`src/rtl/uart_rx_char.sv`:
```
// uart_rx_char: UART receive front end, one ASCII byte per frame.
//
// Turns the asynchronous rxd line into framed bytes with a single-cycle
// char_valid strobe for the downstream sequence checker.  The line is
// double-flopped, the start bit is qualified at mid-bit, every following bit is
// sampled at its centre, and the stop bit is checked before a byte is released.
//
// Build option:
//   UART_RX_PARITY_EN  defined   -> 8E1 frames.  A PARITY state is present and
//                                   parity_error strobes on an even-parity mismatch.
//                      undefined -> 8N1 frames.  parity_error is tied low.
//
// Handshake: char_valid, frame_error and parity_error are mutually exclusive
// one-cycle strobes with no backpressure.  ascii_char is valid in the cycle
// char_valid is high and holds its value until the next good frame.
//
// state_o exposes the FSM state for observation:
//   0 IDLE, 1 START, 2 DATA, 3 PARITY, 4 STOP, 5 BREAK.
//
// CLKS_PER_BIT must be at least 4.

module uart_rx_char #(
  parameter int CLKS_PER_BIT = 666
) (
  input  logic       clk,
  input  logic       rst_n,
  input  logic       rxd,
  output logic [7:0] ascii_char,
  output logic       char_valid,
  output logic       frame_error,
  output logic       parity_error,
  output logic       busy,
  output logic [2:0] state_o
);

  // Counter geometry.  The counter only has to reach N-1, so clog2(N) bits suffice.
  localparam int CW = (CLKS_PER_BIT > 1) ? $clog2(CLKS_PER_BIT) : 1;
  localparam int HALF = CLKS_PER_BIT / 2;
  localparam logic [CW-1:0] HALF_LAST = CW'(HALF - 1);
  localparam logic [CW-1:0] BIT_LAST  = CW'(CLKS_PER_BIT - 1);

  typedef enum logic [2:0] {
    S_IDLE   = 3'd0,
    S_START  = 3'd1,
    S_DATA   = 3'd2,
`ifdef UART_RX_PARITY_EN
    S_PARITY = 3'd3,
`endif
    S_STOP   = 3'd4,
    S_BREAK  = 3'd5
  } state_t;

  logic [1:0]    sync_q;
  logic          rx_s;
  state_t        state_q;
  logic [CW-1:0] cnt_q;
  logic [2:0]    idx_q;
  logic [7:0]    shift_q;
  logic [7:0]    char_q;
  logic          char_valid_q;
  logic          frame_error_q;
  logic          busy_q;
  logic          parity_ok;
  logic          bit_end;
  logic          half_end;

  // Two-flop synchroniser; resets to the idle (high) line level.
  always_ff @(posedge clk or negedge rst_n) begin
    if (!rst_n) begin
      sync_q <= 2'b11;
    end else begin
      sync_q <= {sync_q[0], rxd};
    end
  end

  assign rx_s     = sync_q[1];
  assign bit_end  = (cnt_q == BIT_LAST);
  assign half_end = (cnt_q == HALF_LAST);

`ifdef UART_RX_PARITY_EN
  logic parity_bit_q;
  logic parity_error_q;

  // Even parity: data bits and parity bit together must XOR to zero.
  assign parity_ok    = ~(^{shift_q, parity_bit_q});
  assign parity_error = parity_error_q;
`else
  assign parity_ok    = 1'b1;
  assign parity_error = 1'b0;
`endif

  // Receive FSM with registered strobes, byte register and busy flag.
  always_ff @(posedge clk or negedge rst_n) begin
    if (!rst_n) begin
      state_q        <= S_IDLE;
      cnt_q          <= '0;
      idx_q          <= 3'd0;
      shift_q        <= 8'h00;
      char_q         <= 8'h00;
      char_valid_q   <= 1'b0;
      frame_error_q  <= 1'b0;
      busy_q         <= 1'b0;
`ifdef UART_RX_PARITY_EN
      parity_bit_q   <= 1'b0;
      parity_error_q <= 1'b0;
`endif
    end else begin
      // Strobes are high for exactly one cycle after the edge that sets them.
      char_valid_q   <= 1'b0;
      frame_error_q  <= 1'b0;
`ifdef UART_RX_PARITY_EN
      parity_error_q <= 1'b0;
`endif
      case (state_q)
        S_IDLE: begin
          if (!rx_s) begin
            state_q <= S_START;
            cnt_q   <= '0;
            busy_q  <= 1'b1;
          end
        end

        // Mid start bit: a line that has gone back high was a glitch.
        S_START: begin
          if (half_end) begin
            cnt_q <= '0;
            if (!rx_s) begin
              state_q <= S_DATA;
              idx_q   <= 3'd0;
            end else begin
              state_q <= S_IDLE;
              busy_q  <= 1'b0;
            end
          end else begin
            cnt_q <= cnt_q + CW'(1);
          end
        end

        // One full bit period after the previous centre lands on the next centre.
        S_DATA: begin
          if (bit_end) begin
            cnt_q          <= '0;
            shift_q[idx_q] <= rx_s;
            if (idx_q == 3'd7) begin
`ifdef UART_RX_PARITY_EN
              state_q <= S_PARITY;
`else
              state_q <= S_STOP;
`endif
            end else begin
              idx_q <= idx_q + 3'd1;
            end
          end else begin
            cnt_q <= cnt_q + CW'(1);
          end
        end

`ifdef UART_RX_PARITY_EN
        S_PARITY: begin
          if (bit_end) begin
            cnt_q        <= '0;
            parity_bit_q <= rx_s;
            state_q      <= S_STOP;
          end else begin
            cnt_q <= cnt_q + CW'(1);
          end
        end
`endif

        // Leaving at mid-stop leaves half a bit of margin to catch the next start.
        S_STOP: begin
          if (bit_end) begin
            cnt_q <= '0;
            if (rx_s) begin
              state_q <= S_IDLE;
              busy_q  <= 1'b0;
              if (parity_ok) begin
                char_q       <= shift_q;
                char_valid_q <= 1'b1;
              end else begin
`ifdef UART_RX_PARITY_EN
                parity_error_q <= 1'b1;
`endif
              end
            end else begin
              frame_error_q <= 1'b1;
              state_q       <= S_BREAK;
            end
          end else begin
            cnt_q <= cnt_q + CW'(1);
          end
        end

        // A line stuck low must return high before a new start can be seen.
        S_BREAK: begin
          if (rx_s) begin
            state_q <= S_IDLE;
            busy_q  <= 1'b0;
          end
        end

        default: begin
          state_q <= S_IDLE;
          cnt_q   <= '0;
          busy_q  <= 1'b0;
        end
      endcase
    end
  end

  assign ascii_char  = char_q;
  assign char_valid  = char_valid_q;
  assign frame_error = frame_error_q;
  assign busy        = busy_q;
  assign state_o     = state_q;

endmodule

```
`config.mk`:
```
export PLATFORM = ihp-sg13g2
export DESIGN_NAME = uart_rx_char
export DESIGN_NICKNAME = d
export VERILOG_FILES = /design/src/rtl/uart_rx_char.sv
export SDC_FILE = /design/constraint.sdc
export NUM_CORES = 1
export LEC_CHECK = 0
export ABC_CLOCK_PERIOD_IN_PS = 2000
export BUFFER_PORTS_ARGS = -buffer_cell sg13g2_buf_2
export CORE_MARGIN = 24
export CORE_UTILIZATION = 55
export DETAILED_ROUTE_END_ITERATION = 10
export GPL_ROUTABILITY_DRIVEN = 0
export GPL_TIMING_DRIVEN = 0
export PLACE_DENSITY = 0.78
export SETUP_SLACK_MARGIN = 0.5
export SKIP_LAST_GASP = 1
export SLEW_MARGIN = 20
export SYNTH_ARGS = -nofsm -noshare
export SYNTH_HDL_FRONTEND = slang
export SYNTH_SLANG_ARGS = --single-unit
```
`constraint.sdc`:
```
create_clock -name clk -period 2 [get_ports clk]
set_input_delay 0.2 -clock clk [delete_from_list [all_inputs] [get_ports clk]]
set_output_delay 0.2 -clock clk [all_outputs]
set_load 0.03 [all_outputs]
```
Word-level counts from Yosys, hierarchy flattened
Cells that the tools add are included.
{ "totals": {"reg_bits": 37, "latch_bits": 0, "mem_bits_rw": 0, "rom_bits": 0, "out_inout_bits": 15, "wordCells": 72, "n_memories": 0} }
{ "classes": {"add_sub_neg": 2, "multipliers": 0, "div_mod_pow": 0, "order_cmp": 2, "eq_ne": 15, "n_shift": 0, "muxes": 32, "n_bitwise": 2, "reduce_logical": 10} }
{ "ops": {"columns": ["op", "count"], "rows": [
  ["one-hot mux 10 bit (4 select lines)", 1],
  ["2-to-1 mux 3 bit", 11],
  ["2-to-1 mux 10 bit", 3],
  ["inequality test 2 bit (second input constant)", 8],
  ["one-hot mux 3 bit (5 select lines)", 1],
  ["2-to-1 mux 1 bit", 11],
  ["adder 10 x 1 -> 10 bit (second input constant)", 1],
  ["equality test 10 bit (second input constant)", 1],
  ["equality test 10 x 9 -> 1 bit (second input constant)", 1],
  ["equality test 3 bit (second input constant)", 3],
  ["bitwise mux 8 bit", 1],
  ["one-hot mux 3 bit (2 select lines)", 1],
  ["AND reduction 6 bit", 1],
  ["one-hot mux 1 bit (5 select lines)", 1],
  ["AND reduction 5 bit", 1],
  ["less-than comparator 3 x 4 -> 1 bit (second input constant)", 1],
  ["AND reduction 2 bit", 2],
  ["AND reduction 4 bit", 1],
  ["adder 3 x 1 -> 3 bit (second input constant)", 1],
  ["demux 1 bit (select 3 bit)", 1],
  ["equality test 3 x 1 -> 1 bit (second input constant)", 1],
  ["equality test 3 x 2 -> 1 bit (second input constant)", 1],
  [">= comparator 3 x 1 -> 1 bit (second input constant)", 1],
  ["logical NOT 3 bit", 1],
  ["other kinds (6)", 7]
]} }

Depth between registers and ports, before layout
Gate-level depths: netlist (run 1).
{ "depth": {"depth_word": 5, "depth_mapped": 7, "ltp_nobuf": 5} }

Least setup slack after synthesis (run 1)
No wires, ideal clock.
{ "synth_timing": {"path_type": "register to register", "from": "register state_q[0] (netlist: state_o[0])", "to": "register cnt_q[7]", "setup_ns": 0.127, "arrival_ns": 1.035, "slack_ns": 0.838, "path_stages_with_launch": 8, "n_path_buf": 2, "period_less_slack_ns": 1.162, "cell_sequence": "dfrbpq_1 > buf_2 > or4_1 > and3_1 > buf_2 > nand4_1 > xnor2_1 > nor2b_1"} }
{ "synth_between": {"elab_chain_len": 3, "elab_cells_between_ends": 10, "classes_between": "5 x eq/ne; 1 x mux; 1 x bitwise; 3 x reduce/logical"} }
{ "synth_rtl": {"columns": ["item", "line_no", "rtl"], "rows": [
  ["from (decl)", "55", "state_t state_q;"],
  ["from (signal assigned)", "95", "state_q <= S_IDLE;"],
  ["from (signal assigned)", "117", "state_q <= S_START;"],
  ["from (signal assigned)", "128", "state_q <= S_DATA;"],
  ["equality test 3 bit (tied with other cells)", "114", "case (state_q)"],
  ["OR reduction 2 bit (no source line) (tied with other cells)", null, null],
  ["one-hot mux 10 bit (4 select lines) / AND reduction 2 bit (equally long branches)", null, null],
  ["to (signal assigned)", "135", "cnt_q <= cnt_q + CW'(1);"],
  ["to (signal assigned)", "154", "cnt_q <= cnt_q + CW'(1);"],
  ["to (signal assigned)", "190", "cnt_q <= cnt_q + CW'(1);"],
  ["to (decl)", "56", "logic [CW-1:0] cnt_q;"]
]} }
Several ways; a longest one is shown, not always the timed one.
A chain may end at the register's enable or synchronous reset.

Final worst setup path (run 1)
{ "layout_timing": {"from": "register cnt_q[2]", "to": "register char_q[0] (netlist: ascii_char[0])"} }
{ "layout_between": {"elab_chain_len": 2} }
{ "layout_rtl": {"columns": ["item", "line_no", "rtl"], "rows": [
  ["equality test 10 bit", "77", "assign bit_end = (cnt_q == BIT_LAST);"],
  ["AND reduction 3 bit (no source line)", null, null],
  ["to (signal assigned)", "178", "char_q <= shift_q;"],
  ["to (decl)", "59", "logic [7:0] char_q;"]
]} }
No other way between the ends.

==> Flow_metrics.wiki, run 1 <==
{| class="wikitable"
! Metric !! Value
|-
| Run status || completed
|-
| CTS sink count || 37
|-
| Post-Route Skew || 0.01118 ns
|-
| Arrival time of data at the critical path endpoint || 1.46 ns
|-
| Internal power || 1.382 mW
|-
| Post-CTS clock slew at the launch and capture registers of the worst setup and hold paths || 0.05 ns
|-
| Area of the core || 5951 um2
|-
| Main combinational cell family by area after synthesis || simple AND/OR/NAND/NOR gates
|-
| Remaining DRCs || 0
|-
| Total grt overflow || 0
|-
| Startpoint of the worst register-to-register path || cnt_q[2]$_DFFE_PN0P_
|-
| Leakage dissipation || 158.1 nW
|-
| Worst slew slack as a fraction of its limit || 88.16%
|-
| First-pass GRT wire length || 9.086 mm
|-
| Type of the worst min-delay path || primary input to flop
|-
| Dominant synthesized flop cell || sg13g2_dfrbpq_1
|-
| Iteration-0 DRC Markers || 57
|-
| Largest net degree at the start of global routing || 9
|-
| Via count of the first global-routing pass || 1,496
|-
| Avg Inst Size Synth || 19.05 um2
|-
| Final Util || 63.69%
|-
| Worst hold path endpoint || sync_q[0]$_DFF_PN1_
|-
| Clock tree root driver cell || sg13g2_buf_4
|-
| Seq pwr share || 61.8%
|-
| Area fraction in compound gates after synthesis || 9.521%
|-
| H-tree depth || 3
|-
| Number of maximum-capacitance violations || 0
|-
| Part of the total power dissipated in combinational logic || 19.4%
|-
| Number of top-level pins || 18
|-
| Area enclosed by the die boundary || 16,060 um2
|-
| Clock buffer depth || 2
|-
| TritonCTS clock tree || done
|-
| Hold wc startpoint || rxd
|-
| Total count of max-transition violations in the final report || 0
|-
| Critical register-to-register path endpoint || ascii_char[0]$_DFFE_PN0P_
|-
| Pre-Repair DR Iteration Count || 4
|-
| Hold Path Depth || 2
|-
| Clock buffer count from CTS || 9
|-
| Area added between synthesis and finish || 11.18%
|-
| XOR/XNOR Fraction of Synth Area || 2.555%
|-
| Number of distinct standard cells referenced by the synthesized netlist || 36
|-
| Sw Ratio || 22.73%
|-
| Crit path required time || 2.10 ns
|-
| Sum of routed wire length over all layers || 5.382 mm
|-
| Antenna violations before repair || 0
|-
| Metal3 wire len || 2.433 mm
|-
| Starting density of the core || 57.29%
|-
| Minimum clock period || 1.364 ns
|-
| Layout cell share with drive strength beyond 1 || 20.09%
|-
| Post-route worst setup slack || 0.6360 ns
|-
| Design Power || 1.788 mW
|-
| Cell Rows || 20
|-
| RSZ-0062 raised after global routing || false
|-
| Crit Path Max Fanout || 8
|-
| NetSw || 406.4 uW
|-
| Total number of vias || 1,410
|-
| Average routed wire per standard cell || 24.58 um
|-
| Fraction of synthesized area in multiplexers || 9.048%
|-
| Setup_tns || 0 ns
|-
| Type of the worst setup path || flop to flop
|-
| DPL Wire Length || 4.154 mm
|-
| Diode insertion count for antenna repair || 0
|-
| Worst-case vdd ir drop || 3.800 mV
|-
| Pins over their fanout limit || 0
|-
| Synth warnings || 1
|-
| Total GRT Usage || 5.059%
|-
| Depth of the most critical reg-to-reg path || 7
|-
| Endpoint kind of the worst setup timing path || flop
|-
| Setup slack of the most critical reg-to-reg path || 0.64 ns
|-
| NumNets Final || 221
|-
| Total standard cell area after synthesis || 3409 um2
|-
| Setup violations, final || 0
|-
| Clock group share of total power || 18.8%
|-
| Post-synthesis net count || 182
|-
| Vias/cell || 6.438
|-
| Metal4 WL || 109 um
|-
| Share of the cycle needed by the critical path after routing || 68.20%
|-
| Basic-gate share of the synthesized area counting and, or, nand and nor cells || 20.28%
|-
| CTS Hold Buffers Added || 0
|-
| X dimension of the die || 126.7 um
|-
| Number of tap cells inserted || 0
|-
| Final hold violations || 0
|-
| Top Layer Used || Metal4
|-
| Die Height || 126.7 um
|-
| Length of routed wiring on Metal2 || 2.839 mm
|-
| Worst hold-check slack || 0.08822 ns
|-
| Number of routed nets with antenna violations || 0
|-
| Clock Latency Late Sink || 0.22 ns
|-
| Flops & latches, synth || 37
|-
| Kind of start point of the critical path || flop
|-
| Pwr/cell area || 471.8 nW/um2
|-
| Synthesized instance count || 179
|-
| Fmax || 0.7331 GHz
|-
| Buffers added on ports || 16
|-
| Sequential fraction of the synthesis area || 53.17%
|-
| Dpl ws || 0.5701 ns
|-
| Pin slew with the least headroom to its limit || 0.2968 ns
|}
cell usage after synthesis, types with 3 or more instances:
library cell | instances | share of area [%]
sg13g2_nand3_1 | 10 | 2.7
sg13g2_nand2b_1 | 5 | 1.3
sg13g2_nand2_1 | 14 | 3.0
sg13g2_dfrbpq_1 | 37 | 53
sg13g2_xnor2_1 | 3 | 1.3
sg13g2_a21oi_1 | 7 | 1.9
sg13g2_a21o_1 | 9 | 3.4
sg13g2_nor2b_1 | 5 | 1.3
sg13g2_inv_1 | 8 | 1.3
sg13g2_nand4_1 | 4 | 1.3
sg13g2_a22oi_1 | 5 | 1.6
sg13g2_and3_1 | 3 | 1.1
sg13g2_xor2_1 | 3 | 1.3
sg13g2_mux2_1 | 17 | 9.0
sg13g2_o21ai_1 | 7 | 1.9
sg13g2_buf_8 | 3 | 2.1
sg13g2_buf_2 | 3 | 0.80
sg13g2_nor2_1 | 9 | 1.9
area by class of cell:
class                      instances  area [um2]
buffer                             9       134.3
clock inverter                     3       16.33
fill                             284        2161
timing repair buffer              28       234.1
sequential                        37        1813
clock buffer                       9       130.6
multi-input combinational        124        1412
tie                                1       7.258
inverter                           8       43.55
logic make-up after synthesis:
family,after synthesis
other,1
muxes,17
AOI/OAI and AO/OA,30
buffers and inverters,17
xor gates and xnor gates,6
DFF,37
and+or+nand+nor,71
worst max-delay path by stage:
stage / from / endpoint / slack, ns / depth (start not counted)
after floorplan: state_o[0]$_DFFE_PN0P_ / cnt_q[7]$_DFFE_PN0P_ / 0.84 / 7
after global placement: cnt_q[2]$_DFFE_PN0P_ / shift_q[7]$_DFFE_PN0P_ / 0.77 / 6
after detailed placement: cnt_q[5]$_DFFE_PN0P_ / ascii_char[0]$_DFFE_PN0P_ / 0.57 / 7
after CTS: cnt_q[2]$_DFFE_PN0P_ / ascii_char[0]$_DFFE_PN0P_ / 0.54 / 7
after global routing: cnt_q[2]$_DFFE_PN0P_ / ascii_char[0]$_DFFE_PN0P_ / 0.52 / 7
final: cnt_q[2]$_DFFE_PN0P_ / ascii_char[0]$_DFFE_PN0P_ / 0.64 / 7
flip-flops by register name (all words and copies together) (netlist names), 2 cells and up:
signal / count
sync_q: 2
cnt_q: 10
ascii_char: 8
shift_q: 8
idx_q: 3
state_o: 3
power by group through the flow:
stage	clock, mW	combinational [mW]	sequential, mW
6_report	0.336	0.346	1.11
5_1_grt	0.376	0.380	1.11
4_1_cts	0.347	0.344	1.10
3_5_place_dp	0	0.342	1.12
3_3_place_gp	0	0.322	1.11
2_1_floorplan	0	0.232	1.13
worst max-delay path, stage by stage (launching register included):
cell,delay (ns)
sg13g2_dfrbpq_1,0.23
sg13g2_nor4_2,0.17
sg13g2_nand4_1,0.12
sg13g2_buf_4,0.13
sg13g2_nor4_2,0.12
sg13g2_buf_4,0.13
sg13g2_buf_2,0.14
sg13g2_mux2_1,0.19
routing by layer:
layer	vias up	GRT usage [%]
Metal2	654	12.66
Metal3	26	8.108
Metal5	-	0
Metal4	0	0
Metal1	730	-
stage by stage:
step | cell area (um2) | std cells
after global placement | 3554 | 195
after detailed placement | 3642 | 207
final | 3790 | 219
after global routing | 3790 | 219
after floorplan | 3409 | 179
after CTS | 3788 | 219
layout by cell type, fill, tap and decap left out, drive strengths merged:
| cell type | n |
|---|---|
| inv | 11 |
| and3 | 3 |
| o21ai | 7 |
| or2 | 3 |
| buf | 46 |
| nand2 | 15 |
| dfrbpq | 37 |
| xor2 | 3 |
| nand3 | 10 |
| nor3 | 2 |
| xnor2 | 3 |
| a21o | 9 |
| nor2 | 11 |
| a22oi | 5 |
| tielo | 1 |
| mux2 | 17 |
| and4 | 2 |
| nor4 | 4 |
| nand2b | 5 |
| or4 | 1 |
| nand4 | 4 |
| nor2b | 6 |
| a21oi | 7 |
| a221oi | 2 |
| nand3b | 1 |
| and2 | 4 |
timing repair:
item                       4_1_cts  5_1_grt
setup buffers                    0        0
setup endpoints to repair        0        7
resized for setup                0        1
Note: power is estimated with default switching activity, not from simulation.
==> run 2, diff against run 1 <==
ABC_CLOCK_PERIOD_IN_PS = 1100   (was 2000)
CORE_UTILIZATION = 53   (was 55)
PLACE_DENSITY = 0.79   (was 0.78)
clock period = 1.1 ns   (was 2 ns; I/O delays follow)
==> Flow_metrics.wiki, run 2 (synthesis gave the netlist of run 1 again) <==
{| class="wikitable"
! Metric !! Value
|-
| Endpoint kind of the worst setup timing path || flop
|-
| Clock Latency Late Sink || 0.23 ns
|-
| Total count of max-transition violations in the final report || 0
|-
| Failing checks || negative setup slack
|-
| Most common cell after layout, fill and taps aside || sg13g2_buf_1
|-
| Buffers added on ports || 16
|-
| Sum of routed wire length over all layers || 8.544 mm
|-
| Final Non-Filler Cells || 276
|-
| Antenna violations before repair || 0
|-
| DPL Wire Length || 4.059 mm
|-
| Total number of vias || 1,825
|-
| Setup violations, final || 32
|-
| X dimension of the die || 128.2 um
|-
| Share of the cycle needed by the critical path after routing || 120.7%
|-
| Worst hold path endpoint || sync_q[1]$_DFF_PN1_
|-
| Startpoint of the worst register-to-register path || state_o[0]$_DFFE_PN0P_
|-
| Hold Path Depth || 0
|-
| NumNets Final || 274
|-
| Final hold violations || 0
|-
| Hold wc startpoint || sync_q[0]$_DFF_PN1_
|-
| Setup slack of the most critical reg-to-reg path || -0.23 ns
|-
| Placed insts || 206
|-
| Final Util || 79.70%
|-
| Number of routed nets with antenna violations || 0
|-
| FILL cells || 195
|-
| Cell Rows || 20
|-
| Vias/cell || 6.612
|-
| Total grt overflow || 0
|-
| Layout cell share with drive strength beyond 1 || 38.77%
|-
| Number of top-level pins || 18
|-
| First-pass GRT wire length || 10.57 mm
|-
| Fmax || 0.7533 GHz
|-
| Post-Route Skew || 0.01173 ns
|-
| Total GRT Usage || 5.805%
|-
| CTS sink count || 37
|-
| Kind of start point of the critical path || flop
|-
| Setup_tns || -3.736 ns
|-
| Clock buffer depth || 2
|-
| Diode insertion count for antenna repair || 0
|-
| Average routed wire per standard cell || 30.96 um
|-
| Largest net degree at the start of global routing || 9
|-
| Number of tap cells inserted || 0
|-
| Pwr/cell area || 816.3 nW/um2
|-
| Clock buffer count from CTS || 9
|-
| Post-CTS clock slew at the launch and capture registers of the worst setup and hold paths || 0.05 ns
|-
| Die Height || 128.2 um
|-
| Dpl ws || -0.2805 ns
|-
| Iteration-0 DRC Markers || 212
|-
| Post-route worst setup slack || -0.2275 ns
|-
| Crit Path Max Fanout || 6
|-
| Design Power || 3.943 mW
|-
| Depth of the most critical reg-to-reg path || 8
|-
| Pins over their fanout limit || 0
|-
| Reg with most FFs || cnt_q
|-
| Starting density of the core || 56.26%
|-
| Via count of the first global-routing pass || 1,699
|-
| Run status || complete, but fails checks
|-
| Worst slew slack as a fraction of its limit || 91.59%
|-
| Pin slew with the least headroom to its limit || 0.2109 ns
|-
| Crit path required time || 1.20 ns
|-
| TritonCTS clock tree || done
|-
| Clock tree root driver cell || sg13g2_buf_4
|-
| Worst-case vdd ir drop || 14.68 mV
|-
| Minimum clock period || 1.327 ns
|-
| Area added between synthesis and finish || 41.67%
|-
| Area enclosed by the die boundary || 16,440 um2
|-
| Type of the worst min-delay path || flop to flop
|-
| H-tree depth || 3
|-
| Flip-flop count of the largest register after layout || 10
|-
| Arrival time of data at the critical path endpoint || 1.42 ns
|-
| Remaining DRCs || 0
|-
| Area of the core || 6060 um2
|-
| Most frequent cells in the layout || 47 x sg13g2_buf_1, 25 x sg13g2_buf_8, 21 x sg13g2_dfrbpq_2
|-
| Number of maximum-capacitance violations || 0
|-
| Type of the worst setup path || flop to flop
|-
| Leakage dissipation || 132.2 nW
|-
| Critical register-to-register path endpoint || idx_q[0]$_DFFE_PN0P_
|-
| RSZ-0062 raised after global routing || true
|-
| Pre-Repair DR Iteration Count || 4
|}
==> run 2: cell types whose count changed in the layout (fill, tap and decap cells not counted), moves of 3 or more <==
cell and delta:
sg13g2_buf_1 +35, sg13g2_buf_8 +22, sg13g2_dfrbpq_1 -21, sg13g2_dfrbpq_2 +21, sg13g2_nand2_1 -8, sg13g2_nand2_2 +8, sg13g2_buf_2 -7, sg13g2_buf_16 +3
sg13g2_buf_4 +3, sg13g2_nor2_1 -3, sg13g2_nor2_2 +3
==> run 2: worst max-delay path, stage by stage, from the launching register on <==
cell             delay [ns]
sg13g2_dfrbpq_2        0.22
sg13g2_buf_8           0.09
sg13g2_buf_16          0.07
sg13g2_nor2_2          0.11
sg13g2_buf_1           0.11
sg13g2_buf_1           0.09
sg13g2_nand3_1         0.16
sg13g2_a221oi_1        0.23
sg13g2_a21oi_1         0.12
==> run 2: worst max-delay path by stage <==
stage                      startpoint                   endpoint  cells after the start
6_report       state_o[0]$_DFFE_PN0P_       idx_q[0]$_DFFE_PN0P_                      8
2_1_floorplan    cnt_q[1]$_DFFE_PN0P_  ascii_char[0]$_DFFE_PN0P_                      6
5_1_grt        state_o[0]$_DFFE_PN0P_       idx_q[0]$_DFFE_PN0P_                      8
3_3_place_gp     cnt_q[1]$_DFFE_PN0P_  ascii_char[3]$_DFFE_PN0P_                      6
4_1_cts          cnt_q[1]$_DFFE_PN0P_     shift_q[6]$_DFFE_PN0P_                      7
3_5_place_dp     cnt_q[1]$_DFFE_PN0P_  ascii_char[3]$_DFFE_PN0P_                      7
==> run 2: report_power, final <==
part           total [mW]  switching, mW  internal, mW
clock               0.698          0.348         0.349
sequential           2.04         0.0772          1.96
combinational        1.21          0.580         0.628
total                3.94           1.01          2.94
==> run 2: per-layer routing <==
layer / up-vias / global-route usage, % / routed length (um)
Metal1: 849 / - / -
Metal2: 839 / 15.20 / 4420
Metal3: 133 / 8.372 / 3168
Metal4: 4 / 0.5469 / 939
Metal5: - / 0 / 15
==> run 2: timing repair <==
item	in CTS	in global routing
pin swaps	18	9
gates resized for setup	71	18
setup endpoints to repair	62	49
setup buffers	39	14
hold endpoints to repair	1	0
hold buffers	1	0
==> run 2: through the flow <==
| stage | hold WS [ns] | instance area [um2] |
|---|---|---|
| after floorplan | 0.1608 | 3511 |
| after global placement | 0.1858 | 3656 |
| after detailed placement | 0.1842 | 3736 |
| after CTS | 0.2006 | 4639 |
| after global routing | 0.2096 | 4830 |
| final | 0.1996 | 4830 |
==> run 2: cell type report <==
type,instances,area (um2),area share [%]
repair buffers,81,1067,22.09
clock buffers,13,159.7,3.306
clock inverters,3,16.33,0.3381
flip-flops and latches,37,1851,38.32
inverters,8,45.36,0.9391
plain buffers,9,177.8,3.681
tie cells,1,7.258,0.1503
multi-input cells,124,1506,31.18
==> run 3, diff against run 2 <==
MAX_ROUTING_LAYER = Metal4   (was default)
==> Flow_metrics.wiki, run 3 (synthesis gave the netlist of run 1 again) <==
{| class="wikitable"
! Metric !! Value
|-
| Pre-Repair DR Iteration Count || 4
|-
| Run status || complete, but fails checks
|-
| Top Layer Used || Metal4
|-
| Clock buffer depth || 2
|-
| Total GRT Usage || 8.070%
|-
| Most common cell after layout, fill and taps aside || sg13g2_buf_1
|-
| DPL Wire Length || 4.059 mm
|-
| Post-route worst setup slack || -0.1999 ns
|-
| Part of the total power dissipated in combinational logic || 30.1%
|-
| Setup_tns || -2.351 ns
|-
| Starting density of the core || 56.26%
|-
| Flip-flop count of the largest register after layout || 10
|-
| Clock buffer count from CTS || 9
|-
| Final hold violations || 0
|-
| Kind of start point of the critical path || flop
|-
| Failing checks || negative setup slack
|-
| Vias/cell || 6.434
|-
| Endpoint kind of the worst setup timing path || flop
|-
| Reg with most FFs || cnt_q
|-
| Diode insertion count for antenna repair || 0
|-
| Pwr/cell area || 807.8 nW/um2
|-
| X dimension of the die || 128.2 um
|-
| Design Power || 3.874 mW
|-
| Sw Ratio || 24.21%
|-
| Largest net degree at the start of global routing || 9
|-
| Total count of max-transition violations in the final report || 0
|-
| Worst slew slack as a fraction of its limit || 91.49%
|-
| Post-CTS clock slew at the launch and capture registers of the worst setup and hold paths || 0.04 ns
|-
| Final Non-Filler Cells || 274
|-
| Antenna violations before repair || 0
|-
| Buffers added on ports || 16
|-
| Leakage dissipation || 134.2 nW
|-
| Crit Path Max Fanout || 6
|-
| Clock Latency Late Sink || 0.22 ns
|-
| Minimum clock period || 1.300 ns
|-
| Number of top-level pins || 18
|-
| Number of routed nets with antenna violations || 0
|-
| Total non-filler cell area in the finished layout || 4795 um2
|-
| Cell Rows || 20
|-
| Clock tree root driver cell || sg13g2_buf_4
|-
| Clock group share of total power || 17.4%
|-
| Arrival time of data at the critical path endpoint || 1.39 ns
|-
| Remaining DRCs || 0
|-
| Pin slew with the least headroom to its limit || 0.2133 ns
|-
| Area of the core || 6060 um2
|-
| Die Height || 128.2 um
|-
| H-tree depth || 3
|-
| Type of the worst setup path || flop to flop
|-
| Total grt overflow || 0
|-
| Startpoint of the worst register-to-register path || state_o[0]$_DFFE_PN0P_
|-
| Iteration-0 DRC Markers || 127
|-
| Worst-case vdd ir drop || 8.822 mV
|-
| Metal3 wire len || 2.944 mm
|-
| Origin of the worst setup path || state_o[0]$_DFFE_PN0P_
|-
| Area post-placement || 3736 um2
|-
| Length of routed wiring on Metal2 || 3.818 mm
|-
| Sum of routed wire length over all layers || 7.630 mm
|-
| Type of the worst min-delay path || flop to flop
|-
| Total number of vias || 1,763
|-
| Via count of the first global-routing pass || 1,708
|-
| Fmax || 0.7693 GHz
|-
| Share of the cycle needed by the critical path after routing || 118.2%
|-
| Seq pwr share || 52.4%
|-
| Area enclosed by the die boundary || 16,440 um2
|-
| Metal4 WL || 868 um
|-
| Internal power || 2.936 mW
|-
| Area added between synthesis and finish || 40.66%
|-
| RSZ-0062 raised after global routing || true
|-
| CTS sink count || 37
|-
| Layout cell share with drive strength beyond 1 || 38.32%
|-
| Placed insts || 206
|-
| Post-Route Skew || 0.006063 ns
|-
| Pins over their fanout limit || 0
|-
| TritonCTS clock tree || done
|-
| Number of maximum-capacitance violations || 0
|-
| Crit path required time || 1.19 ns
|-
| NetSw || 937.8 uW
|-
| Hold wc startpoint || sync_q[0]$_DFF_PN1_
|-
| First-pass GRT wire length || 10.58 mm
|-
| Setup violations, final || 27
|-
| Number of tap cells inserted || 0
|-
| NumNets Final || 272
|-
| Most frequent cells in the layout || 46 x sg13g2_buf_1, 24 x sg13g2_buf_8, 21 x sg13g2_dfrbpq_2
|-
| Average routed wire per standard cell || 27.85 um
|}
==> run 3: changes by cell type in the layout (fill, tap and decap cells not counted), sizes merged <==
cell and change:
buf -2
==> run 3: critical path: stages (launching register included) <==
cell and delay [ns]:
sg13g2_dfrbpq_2 0.20, sg13g2_buf_8 0.08, sg13g2_buf_16 0.07, sg13g2_nor2_2 0.12, sg13g2_buf_1 0.11, sg13g2_buf_1 0.10, sg13g2_nand3_1 0.15, sg13g2_a221oi_1 0.20
sg13g2_a21oi_1 0.13
==> run 3: layout make-up <==
cell class | instances | area [um2]
buffer | 9 | 177.8
clock buffer | 13 | 159.7
clock inverter | 3 | 16.33
fill | 199 | 1265
inverter | 8 | 45.36
multi-input combinational | 124 | 1502
sequential | 37 | 1851
tie | 1 | 7.258
timing repair buffer | 79 | 1036
==> run 3: worst paths after layout <==
path                       slack [ns]  cells past startpoint                      to
max                             -0.20                      8    idx_q[0]$_DFFE_PN0P_
min                              0.20                      0     sync_q[1]$_DFF_PN1_
max reg2reg                     -0.20                      8    idx_q[0]$_DFFE_PN0P_
min reg2reg                      0.20                      0     sync_q[1]$_DFF_PN1_
max in group asynchronous        0.50                      4    idx_q[1]$_DFFE_PN0P_
min in group asynchronous        0.25                      2  state_o[2]$_DFFE_PN0P_
==> run 3: timing repair <==
action / CTS / global route
setup endpoints to repair: 62 / 49
setup buffers: 39 / 12
resized for setup: 71 / 15
hold endpoints to repair: 1 / 0
pin swaps: 18 / 10
hold buffers: 1 / 0
==> run 3: stage by stage <==
stage          util [%]  worst slack (ns)  hold WS (ns)
2_1_floorplan         -           0.03561        0.1608
3_3_place_gp      60.33          -0.05465        0.1858
6_report          79.13           -0.1999        0.2005
3_5_place_dp      61.65           -0.2805        0.1842
5_1_grt           79.13           -0.2217        0.2042
4_1_cts           76.56          -0.08397        0.2006
==> run 3: routing by layer <==
layer | vias up | global-route usage (%)
Metal1 | 841 | -
Metal4 | 0 | 0.5757
Metal5 | - | -
Metal3 | 108 | 8.350
Metal2 | 814 | 15.20
==> run 3: power groups by stage <==
stage	Clock [mW]	Sequential (mW)	Combinational [mW]
detailed placement	0	2.06	0.660
global route	0.749	2.04	1.25
CTS	0.685	2.03	1.00
finish	0.676	2.03	1.17
global placement	0	2.05	0.628
floorplan	0	2.08	0.461
